## src/rtl/water_safety_multizone_ctrl.sv

```systemverilog
// Multi-zone water safety controller.
// N_CH independent valve channels share the Wi-Fi link status (in1). Each
// channel debounces its own flow sensor, runs an OFF/ON/FAULT state machine
// with an enable mask, and has a maximum-ON watchdog that latches FAULT until
// software clears it.
//
//   state    | meaning
//   ---------+------------------------------------------------------------
//   ST_OFF   | valve closed, waiting for enable && link down && flow
//   ST_ON    | valve driven, watchdog counting cycles spent ON
//   ST_FAULT | watchdog expired; sticky until clear_fault for the channel

module water_safety_multizone_ctrl #(
    parameter int N_CH         = 4,
    parameter int DEBOUNCE_CYC = 3,
    parameter int MAX_ON_CYC   = 1000,
    localparam int CNT_MAX     = (DEBOUNCE_CYC > MAX_ON_CYC) ? DEBOUNCE_CYC : MAX_ON_CYC,
    localparam int CW          = $clog2(CNT_MAX + 1),
    localparam int ACW         = $clog2(N_CH + 1)
) (
    input  logic            clk,
    input  logic            reset,
    input  logic            in1,
    input  logic [N_CH-1:0] in2,
    input  logic [N_CH-1:0] enable,
    input  logic [N_CH-1:0] clear_fault,
    output logic [N_CH-1:0] state_on,
    output logic [N_CH-1:0] fault,
    output logic [N_CH-1:0] trip_pulse,
    output logic            any_fault,
    output logic [ACW-1:0]  active_count
);

    typedef enum logic [1:0] {
        ST_OFF   = 2'b00,
        ST_ON    = 2'b01,
        ST_FAULT = 2'b10
    } ch_state_t;

    // Terminal counts. The watchdog fires when ocnt has reached MAX_ON_CYC-1,
    // i.e. on the MAX_ON_CYC-th edge after entering ON.
    localparam logic [CW-1:0] DCNT_TC  = CW'(DEBOUNCE_CYC - 1);
    localparam logic [CW-1:0] OCNT_TC  = CW'((MAX_ON_CYC > 0) ? (MAX_ON_CYC - 1) : 0);
    localparam logic [CW-1:0] OCNT_SAT = {CW{1'b1}};
    localparam bit            WD_EN    = (MAX_ON_CYC != 0);

    ch_state_t       state_q   [N_CH];
    ch_state_t       state_nxt [N_CH];
    logic [CW-1:0]   dcnt_q    [N_CH];
    logic [CW-1:0]   ocnt_q    [N_CH];
    logic [N_CH-1:0] flow_db_q;
    logic [N_CH-1:0] trip_q;
    logic [N_CH-1:0] wd_expired;

    // Flow debounce: accept a new level only after DEBOUNCE_CYC consecutive
    // differing samples; any agreeing sample restarts the count.
    always_ff @(posedge clk) begin
        if (reset) begin
            flow_db_q <= '0;
            for (int i = 0; i < N_CH; i++) begin
                dcnt_q[i] <= '0;
            end
        end else begin
            for (int i = 0; i < N_CH; i++) begin
                if (in2[i] == flow_db_q[i]) begin
                    dcnt_q[i] <= '0;
                end else if (dcnt_q[i] == DCNT_TC) begin
                    flow_db_q[i] <= ~flow_db_q[i];
                    dcnt_q[i]    <= '0;
                end else begin
                    dcnt_q[i] <= dcnt_q[i] + CW'(1);
                end
            end
        end
    end

    // Watchdog terminal-count compare, gated off entirely when MAX_ON_CYC is 0.
    always_comb begin
        wd_expired = '0;
        for (int i = 0; i < N_CH; i++) begin
            wd_expired[i] = WD_EN && (ocnt_q[i] == OCNT_TC);
        end
    end

    // Next-state logic per channel; the OFF condition outranks the watchdog.
    always_comb begin
        for (int i = 0; i < N_CH; i++) begin
            state_nxt[i] = ST_OFF;
            case (state_q[i])
                ST_OFF: begin
                    if (enable[i] && !in1 && flow_db_q[i]) begin
                        state_nxt[i] = ST_ON;
                    end else begin
                        state_nxt[i] = ST_OFF;
                    end
                end
                ST_ON: begin
                    if ((in1 && flow_db_q[i]) || !enable[i]) begin
                        state_nxt[i] = ST_OFF;
                    end else if (wd_expired[i]) begin
                        state_nxt[i] = ST_FAULT;
                    end else begin
                        state_nxt[i] = ST_ON;
                    end
                end
                ST_FAULT: begin
                    if (clear_fault[i]) begin
                        state_nxt[i] = ST_OFF;
                    end else begin
                        state_nxt[i] = ST_FAULT;
                    end
                end
                default: state_nxt[i] = ST_OFF;
            endcase
        end
    end

    // State register, entry pulse and saturating ON-time counter.
    always_ff @(posedge clk) begin
        if (reset) begin
            trip_q <= '0;
            for (int i = 0; i < N_CH; i++) begin
                state_q[i] <= ST_OFF;
                ocnt_q[i]  <= '0;
            end
        end else begin
            for (int i = 0; i < N_CH; i++) begin
                state_q[i] <= state_nxt[i];
                trip_q[i]  <= (state_q[i] == ST_OFF) && (state_nxt[i] == ST_ON);
                if (state_nxt[i] == ST_ON) begin
                    if (state_q[i] != ST_ON) begin
                        ocnt_q[i] <= '0;
                    end else if (ocnt_q[i] != OCNT_SAT) begin
                        ocnt_q[i] <= ocnt_q[i] + CW'(1);
                    end
                end
            end
        end
    end

    // Per-channel status decoded straight from the state registers.
    always_comb begin
        state_on = '0;
        fault    = '0;
        for (int i = 0; i < N_CH; i++) begin
            state_on[i] = (state_q[i] == ST_ON);
            fault[i]    = (state_q[i] == ST_FAULT);
        end
    end

    // Population count of channels currently ON.
    always_comb begin
        active_count = '0;
        for (int i = 0; i < N_CH; i++) begin
            active_count = active_count + ACW'(state_on[i]);
        end
    end

    assign trip_pulse = trip_q;
    assign any_fault  = |fault;

endmodule

```

## config.mk

```make
export PLATFORM = ihp-sg13g2
export DESIGN_NAME = water_safety_multizone_ctrl
export DESIGN_NICKNAME = d
export VERILOG_FILES = /design/src/rtl/water_safety_multizone_ctrl.sv
export SDC_FILE = /design/constraint.sdc
export NUM_CORES = 1
export LEC_CHECK = 0
export BUFFER_PORTS_ARGS = -buffer_cell sg13g2_buf_2
export CAP_MARGIN = 20
export CORE_ASPECT_RATIO = 0.7
export CORE_MARGIN = 35
export CORE_UTILIZATION = 40
export CTS_CLUSTER_DIAMETER = 60
export CTS_CLUSTER_SIZE = 7
export DETAILED_ROUTE_END_ITERATION = 8
export GPL_TIMING_DRIVEN = 0
export SKIP_CTS_REPAIR_TIMING = 1
export SLEW_MARGIN = 20
export SYNTH_ARGS = -nofsm -noshare
export SYNTH_HDL_FRONTEND = slang
export SYNTH_SLANG_ARGS = --single-unit
```

## constraint.sdc

```tcl
create_clock -name clk -period 2.1 [get_ports clk]
set_input_delay 0.42 -clock clk [delete_from_list [all_inputs] [get_ports clk]]
set_output_delay 0.42 -clock clk [all_outputs]
set_load 0.1 [all_outputs]
```

==> qor.txt, run 1 <==
Worst setup margin - 0.226 ns
Main combinational cell family by area after synthesis - simple AND/OR/NAND/NOR gates
Setup Skew - 0.00757 ns
Count of final setup violators - 0
Initial antenna violation count - 0
Clk slew on worst S/H paths - 0.03 ns
Status - complete, but fails checks
Critical Setup Path Class - reg2out
Top delay family on crit path - buffers and inverters
Row cnt - 33
Crit path buf inv count - 3
DR WL Metal3 - 6840 um
Count of cell types in the netlist - 32
WL Metal4 - 333 um
Worst-Margin Slew - 0.333 ns
Final TNS setup - 0 ns
Max H-tree Level - 4
Mapped Avg Cell Area - 16.2 sq um
Area of the die - 49900 sq um
Number of remaining DRC errors - 0
Pre-antenna DRT Iters - 4
Placer Congestion - 0.479
CP max-delay cell - buf_2
Seq/Total Area, Yosys - 50.5%
Die H - 198 um
Post-layout util - 48.9%
Hold Fails Final Rpt - 0
Unrepaired setup endpoints after global routing - no
DP Wirelength - 12200 um
Num CTS Buffers - 17
Die Wd - 252 um
Max-fanout violation count - 1
Rel. slew slack - 86.7%
Vias per cell - 5.68
Crit. End Element - primary output
Place WS - 0.318 ns
Share of layout cells above drive strength 1 - 8.54%
Mux share of post-synthesis cell area - 0.780%
Initial core utilization - 41.0%
Mapped Area - 9310 sq um
Seq cells post-synth - 96
DR iter-0 viols - 179
Clock buffer depth - 2
Post-synthesis compound-gate area fraction - 8.28%
Yosys Warn Count - 1
Routed Antenna Nets - 0
Total Power - 4.29 mW
XOR/XNOR Fraction of Synth Area - 7.48%
Critical path depth - 8
Layout area overhead - 19.3%
Fin crit share - 89.2%
Wire length of the first global-routing pass - 25300 um
Startpoint Class - flip-flop
Tmin final - 1.87 ns
Critical Path RT - 1.68 ns
Post-layout net count - 743
Critical Path AT - 1.45 ns
Max VDD drop - 5880 uV
Metal2 Wirelength - 8520 um
Worst min-delay path category - reg2reg
Core box area - 22700 sq um
Failing checks - fanout limit
Vias in the first global route - 4158
Overall global routing resource usage - 4.25%
Clock Latency Late Sink - 0.30 ns
Max-Cap Viols - 0
Slowest cell delay on critical path - 0.23 ns
Largest net degree at the start of global routing - 17
Critical-path cell list - nor2b_1, buf_2, buf_1, a21o_1, o21ai_1, nor2b_1, nor3_2, buf_2
Gate Count Post-Synth - 573
Hold Path Stages - 2
CTS tree - done
R2R depth - 9
IO Count - 31
DR vias - 4125
Routed Wire Length - 15700 um
Clk sinks - 96
Crit Path Max Fanout - 8
Pwr Density - 386 nW/um^2
Total gr overflow - 0
Antenna diodes - 0
Final Max Tran Viols - 0
Port bufs - 28
WL/cell - 21.6 um
N_taps - 0
Fin Hold WS - 0.312 ns
Clk root buf - buf_8
Simple-gate portion of the synthesized area - 27.9%
Fmax - 534 MHz
Leakage - 778 nW
==> where the power goes <==
group	total, mW	switching, mW	internal (mW)
Clock	1.68	0.539	1.14
Combinational	0.110	0.0751	0.0351
Sequential	2.50	0.00571	2.49
==> cell families after synthesis <==
kind of cell	after synthesis
buffers and inverters	62
XOR/XNOR	48
other	1
flip-flops	96
AO/OA/AOI/OAI	73
multiplexers	4
AND/OR/NAND/NOR	289
==> layer usage <==
metal | share of wire [%] | track usage (%) | vias up
Metal5 | 0 | 0 | -
Metal2 | 54 | 10.4 | 1825
Metal3 | 44 | 6.92 | 56
Metal1 | - | - | 2244
Metal4 | 2.1 | 0 | 0
==> state kept, by name, indices dropped and copies added, names as in the netlist <==
register and cells:
dcnt_q 40, flow_db_q 4, ocnt_q 40, state_q 8, trip_pulse 4
==> worst min-delay path: stages (launching register included) <==
cell      delay (ns)
dfrbpq_1        0.19
o21ai_1         0.05
o21ai_1         0.04
==> per-stage QoR <==
step	area (sq um)	cells
floorplan	10000	668
global placement	10300	696
finish	11100	726
global route	11100	726
detailed placement	10400	709
CTS	11100	726
==> cells in the mapped netlist <==
cell,instances,area [sq um]
a221oi_1,5,72.6
nand4_1,27,294
nand2b_1,12,109
mux2_1,4,72.6
a21o_1,21,267
nor2b_2,1,12.7
tiehi,1,7.26
buf_4,2,29.0
nand3_1,42,381
o21ai_1,31,281
or3_1,6,76.2
xor2_1,28,406
and3_1,7,88.9
or2_1,5,45.4
nand3b_1,1,12.7
buf_8,1,23.6
and4_1,7,102
buf_1,24,174
and2_1,19,172
inv_1,24,131
nor2_1,73,530
xnor2_1,20,290
a22oi_1,3,32.5
a21oi_1,13,118
nand2_1,44,319
or4_1,2,29.0
nor2b_1,12,109
nor3_1,15,136
buf_2,11,99.8
nor4_2,1,21.8
dfrbpq_1,96,4700
nor4_1,15,163
==> cell usage in the layout, fill, tap and decap left out, drive strengths merged <==
| cell type | n |
|---|---|
| nand2b | 12 |
| o21ai | 31 |
| and3 | 7 |
| a21o | 21 |
| a221oi | 5 |
| mux2 | 4 |
| dfrbpq | 96 |
| nand2 | 44 |
| nand4 | 27 |
| a22oi | 3 |
| nor2b | 13 |
| xnor2 | 20 |
| nor2 | 73 |
| xor2 | 28 |
| or4 | 2 |
| a21oi | 13 |
| and4 | 7 |
| nand3b | 1 |
| tiehi | 96 |
| or3 | 6 |
| nor4 | 16 |
| inv | 24 |
| nand3 | 42 |
| or2 | 5 |
| and2 | 19 |
| nor3 | 15 |
| buf | 96 |
==> worst paths after layout <==
| path | startpoint | slack, ns | endpoint |
|---|---|---|---|
| worst max-delay path | state_q[2][0] | 0.23 | active_count[1] |
| worst min-delay path | ocnt_q[2][1] | 0.31 | ocnt_q[2][1] |
| worst max register to register | ocnt_q[0][0] | 0.60 | ocnt_q[0][2] |
| worst min register to register | ocnt_q[2][1] | 0.31 | ocnt_q[2][1] |
==> area by class of cell <==
cell class / count / area, sq um
fill: 1304 / 11600
sequential: 96 / 4700
multi-input combinational: 414 / 4150
clock buffer: 17 / 749
tie: 96 / 697
timing repair buffer: 41 / 348
buffer: 38 / 327
inverter: 24 / 131
No activity file was read; power rests on OpenSTA's default activity.
==> run 2: changes to the inputs <==
- CELL_PAD_IN_SITES_DETAIL_PLACEMENT: not set -> 0
- CELL_PAD_IN_SITES_GLOBAL_PLACEMENT: not set -> 1
- PLACE_DENSITY_LB_ADDON: not set -> 0.1
==> qor.txt, run 2 (same netlist as run 1, synthesis figures left out) <==
Post-layout net count - 743 (unchanged)
Placer Congestion - 0.473 (-1.2%)
Initial core utilization - 41.0% (unchanged)
Final Max Tran Viols - 0 (unchanged)
Fmax - 531 MHz (-0.56%)
Antenna diodes - 0 (unchanged)
Fin crit share - 89.7% (+0.50 points)
Crit Path Max Fanout - 8 (unchanged)
Hold Fails Final Rpt - 0 (unchanged)
Status - complete, but fails checks
Core box area - 22700 sq um (unchanged)
Num CTS Buffers - 17 (unchanged)
Vias per cell - 5.45 (-4.1%)
DR iter-0 viols - 139 (-22%)
Layout area overhead - 19.3% (unchanged)
Largest net degree at the start of global routing - 17 (unchanged)
Overall global routing resource usage - 4.22% (-0.026 points)
Finished Layout Cells - 726 (unchanged)
Regs by FF count - dcnt_q: 40 flops, ocnt_q: 40 flops, state_q: 8 flops
Max-fanout violation count - 1 (unchanged)
Max H-tree Level - 4 (unchanged)
Most frequent cells in the layout - 96 x dfrbpq_1, 96 x tiehi, 73 x nor2_1
Vias in the first global route - 4164 (+0.14%)
Critical Path RT - 1.68 ns (about the same)
Share of layout cells above drive strength 1 - 8.54% (unchanged)
DR vias - 3957 (-4.1%)
Worst-Margin Slew - 0.333 ns (-0.000248 ns)
Max-Cap Viols - 0 (unchanged)
Critical Path AT - 1.46 ns (about the same)
Routed Wire Length - 15500 um (-1.3%)
Crit path buf inv count - 3 (unchanged)
Clk root buf - buf_8
Count of final setup violators - 0 (unchanged)
Die Wd - 252 um (unchanged)
Setup Skew - 0.00587 ns (-0.00170 ns)
Clock Latency Late Sink - 0.30 ns (about the same)
Top delay family on crit path - buffers and inverters
Startpoint Class - flip-flop
Clk slew on worst S/H paths - 0.03 ns (about the same)
Total gr overflow - 0 (unchanged)
Filler instances - 1341 (+2.8%)
Pre-antenna DRT Iters - 4 (unchanged)
Pwr Density - 387 nW/um^2 (+0.28%)
Slowest cell delay on critical path - 0.23 ns (about the same)
Tmin final - 1.88 ns (+0.0105 ns)
Leakage - 772 nW (-0.76%)
Initial antenna violation count - 0 (unchanged)
CTS tree - done
Rel. slew slack - 86.7% (about the same)
IO Count - 31 (unchanged)
Worst min-delay path category - reg2reg
Row cnt - 33 (unchanged)
Max VDD drop - 13700 uV (+130%)
N_taps - 0 (unchanged)
Area of the die - 49900 sq um (unchanged)
Crit. End Element - primary output
Routed Antenna Nets - 0 (unchanged)
Unrepaired setup endpoints after global routing - no
WL/cell - 21.3 um (-1.3%)
Clock buffer depth - 2 (unchanged)
Port bufs - 28 (unchanged)
Wire length of the first global-routing pass - 25100 um (-0.85%)
Critical-path cell list - nor2b_1, buf_2, buf_1, a21o_1, o21ai_1, nor2b_1, nor3_2, buf_2
Critical Setup Path Class - reg2out
Clk sinks - 96 (unchanged)
Die H - 198 um (unchanged)
Placed Cells - 709 (unchanged)
DP Wirelength - 12100 um (-0.42%)
Number of remaining DRC errors - 0 (unchanged)
CP max-delay cell - buf_2
Final TNS setup - 0 ns (unchanged)
Failing checks - fanout limit
[run 2: cell counts in the layout (fill, tap and decap cells not counted)]
Identical to the previous run, type by type.
[run 2: per-layer routing]
layer	wire, um	global-route usage (%)
Metal2	8430	9.88
Metal3	7020	7.27
Metal5	0	0
Metal4	41	0
[run 2: layout make-up]
cell class / count / area (sq um) / share of cell area, %
Sequential cell: 96 / 4700 / 42.4
Multi-Input combinational cell: 414 / 4150 / 37.4
Clock buffer: 17 / 749 / 6.75
Tie cell: 96 / 697 / 6.27
Timing Repair Buffer: 41 / 348 / 3.14
Buffer: 38 / 327 / 2.94
Inverter: 24 / 131 / 1.18
[run 2: final timing paths]
path / depth (start not counted) / slack, ns / endpoint / from
setup / recovery: 8 / 0.22 / active_count[1] / state_q[2][0]
hold / removal: 1 / 0.31 / ocnt_q[3][6] / ocnt_q[3][6]
setup reg to reg: 9 / 0.59 / ocnt_q[0][2] / ocnt_q[0][1]
hold reg to reg: 1 / 0.31 / ocnt_q[3][6] / ocnt_q[3][6]
[run 2: worst register-to-register path, stage by stage, from the launching register on]
cell      delay, ns
dfrbpq_1       0.21
and3_1         0.13
buf_2          0.08
buf_1          0.15
nand4_1        0.17
a221oi_1       0.17
buf_2          0.12
buf_1          0.16
a21o_1         0.11
a21o_1         0.10
[run 2: through the flow]
step | area [sq um] | hold slack, ns | setup WS [ns] | power, mW | util [%]
after floorplan | 10000 | 0.276 | 0.179 | 2.59 | -
after global placement | 10300 | 0.290 | 0.451 | 2.62 | 45.2
after detailed placement | 10400 | 0.308 | 0.324 | 2.63 | 45.6
after CTS | 11100 | 0.320 | 0.190 | 4.34 | 48.9
after global routing | 11100 | 0.329 | 0.102 | 4.42 | 48.9
final | 11100 | 0.314 | 0.216 | 4.30 | 48.9
[run 2: where the power goes]
group	switching (mW)	internal, mW
Sequential	0.00556	2.49
Combinational	0.0743	0.0351
Clock	0.552	1.14
Total	0.632	3.67
==> run 3: changes to the inputs <==
- CELL_PAD_IN_SITES_DETAIL_PLACEMENT: 0 -> not set
- CELL_PAD_IN_SITES_GLOBAL_PLACEMENT: 1 -> not set
- CORE_UTILIZATION: 40 -> 39
- GPL_ROUTABILITY_DRIVEN: not set -> 0
- PLACE_DENSITY_LB_ADDON: 0.1 -> not set
==> qor.txt, run 3 (same netlist as run 1, synthesis figures left out) <==
Leakage - 796 nW (+3.1%)
Clk slew on worst S/H paths - 0.03 ns (about the same)
WL/cell - 21.5 um (+0.63%)
Critical Path AT - 1.51 ns (+0.05 ns)
Filler instances - 1332 (-0.67%)
Reg2Reg Capture Point - ocnt_q[0][2]
R2R depth - 9 (unchanged)
Unrepaired setup endpoints after global routing - no
Fin crit share - 91.8% (+2.0 points)
Worst-Margin Slew - 0.383 ns (+0.0505 ns)
Port bufs - 28 (unchanged)
Max-fanout violation count - 1 (unchanged)
DP Wirelength - 12100 um (+0.15%)
Setup Skew - 0.00266 ns (-0.00321 ns)
Max-Cap Viols - 0 (unchanged)
Post-layout net count - 743 (unchanged)
Regs by FF count - dcnt_q: 40 flops, ocnt_q: 40 flops, state_q: 8 flops
Crit. End Element - primary output
Failing checks - fanout limit
RR Startpoint - ocnt_q[0][0]
Hold Path Stages - 2 (+1)
Total gr overflow - 0 (unchanged)
Tmin final - 1.93 ns (+0.0426 ns)
Crit Path Max Fanout - 8 (unchanged)
Routed Wire Length - 15600 um (+0.63%)
Final Max Tran Viols - 0 (unchanged)
Max H-tree Level - 4 (unchanged)
Hold path startpoint - ocnt_q[2][1]
Layout area overhead - 19.3% (unchanged)
Vias per cell - 5.66 (+3.8%)
IO Count - 31 (unchanged)
Pwr Density - 386 nW/um^2 (-0.28%)
Number of remaining DRC errors - 0 (unchanged)
N_taps - 0 (unchanged)
Count of final setup violators - 0 (unchanged)
Die Wd - 255 um (+0.92%)
Vias in the first global route - 4186 (+0.53%)
Status - complete, but fails checks
Final TNS setup - 0 ns (unchanged)
Clock Latency Late Sink - 0.30 ns (about the same)
Worst Hold Endpoint - ocnt_q[2][1]
Clk root buf - buf_8
Max VDD drop - 7180 uV (-48%)
Worst min-delay path category - reg2reg
Die H - 199 um (+0.82%)
Routed Antenna Nets - 0 (unchanged)
Initial antenna violation count - 0 (unchanged)
Most frequent cells in the layout - 96 x dfrbpq_1, 96 x tiehi, 73 x nor2_1
Clock buffer depth - 2 (unchanged)
Hold Fails Final Rpt - 0 (unchanged)
Row cnt - 33 (unchanged)
Initial core utilization - 40.5% (-0.53 points)
Top delay family on crit path - buffers and inverters
Critical Setup Path Class - reg2out
Clk sinks - 96 (unchanged)
Area of the die - 50700 sq um (+1.8%)
CP max-delay cell - buf_2
Largest net degree at the start of global routing - 17 (unchanged)
CTS tree - done
Pre-antenna DRT Iters - 4 (unchanged)
Post-layout util - 48.3% (-0.64 points)
Overall global routing resource usage - 4.22% (about the same)
Wire length of the first global-routing pass - 25500 um (+1.6%)
R2R Setup Slk - 0.55 ns (-0.04 ns)
Critical Path RT - 1.68 ns (about the same)
Antenna diodes - 0 (unchanged)
Fmax - 519 MHz (-2.2%)
Rel. slew slack - 84.7% (-2.0 points)
Critical-path cell list - nor2b_1, buf_2, buf_1, a21o_1, o21ai_1, nor2b_1, nor3_2, buf_2
Share of layout cells above drive strength 1 - 8.54% (unchanged)
Slowest cell delay on critical path - 0.24 ns (about the same)
Crit path buf inv count - 3 (unchanged)
Startpoint Class - flip-flop
Core box area - 23000 sq um (+1.3%)
DR iter-0 viols - 187 (+35%)
DR vias - 4106 (+3.8%)
Num CTS Buffers - 17 (unchanged)
## run 3: cell counts in the layout (fill, tap and decap cells not counted)
No cell type changed its count.
## run 3: layer usage
layer | global-route usage (%) | wire length, um | vias to the layer above
Metal5 | 0 | 0 | -
Metal2 | 10.2 | 8360 | 1791
Metal4 | 0 | 415 | 0
Metal3 | 6.98 | 6810 | 69
Metal1 | - | - | 2246
## run 3: power by group
group	switching (mW)	internal (mW)
registers	0.00557	2.49
clock network	0.539	1.14
logic	0.0753	0.0351
## run 3: per-stage QoR
stage | power, mW | area [sq um] | worst slack, ns | hold WS (ns) | std cells
finish | 4.29 | 11100 | 0.173 | 0.303 | 726
global placement | 2.62 | 10300 | 0.458 | 0.291 | 696
global route | 4.40 | 11100 | 0.0798 | 0.327 | 726
CTS | 4.32 | 11100 | 0.159 | 0.310 | 726
detailed placement | 2.63 | 10400 | 0.326 | 0.302 | 709
floorplan | 2.59 | 10000 | 0.179 | 0.276 | 668
## run 3: how the worst max path moves through the flow
stage / startpoint / endpoint / slack [ns] / cells after the start
floorplan: state_q[0][0] / active_count[1] / 0.18 / 3
detailed placement: reset / ocnt_q[1][7] / 0.33 / 8
global route: state_q[2][0] / active_count[1] / 0.08 / 8
global placement: reset / ocnt_q[0][6] / 0.46 / 7
finish: state_q[2][0] / active_count[1] / 0.17 / 8
CTS: state_q[2][0] / active_count[1] / 0.16 / 8
## run 3: worst reg2reg max path: stages, from the launching register on
cell and delay [ns]:
dfrbpq_1 0.22, and3_1 0.13, buf_2 0.08, buf_1 0.16, nand4_1 0.18, a221oi_1 0.17
buf_2 0.12, buf_1 0.17, a21o_1 0.11, a21o_1 0.10
## run 3: layout make-up
| type | count | area, sq um | area share, % |
|---|---|---|---|
| inverter | 24 | 131 | 1.18 |
| clock buffer | 17 | 749 | 6.75 |
| multi-input combinational | 414 | 4150 | 37.4 |
| sequential | 96 | 4700 | 42.4 |
| timing repair buffer | 41 | 348 | 3.14 |
| buffer | 38 | 327 | 2.94 |
| tie | 96 | 697 | 6.27 |
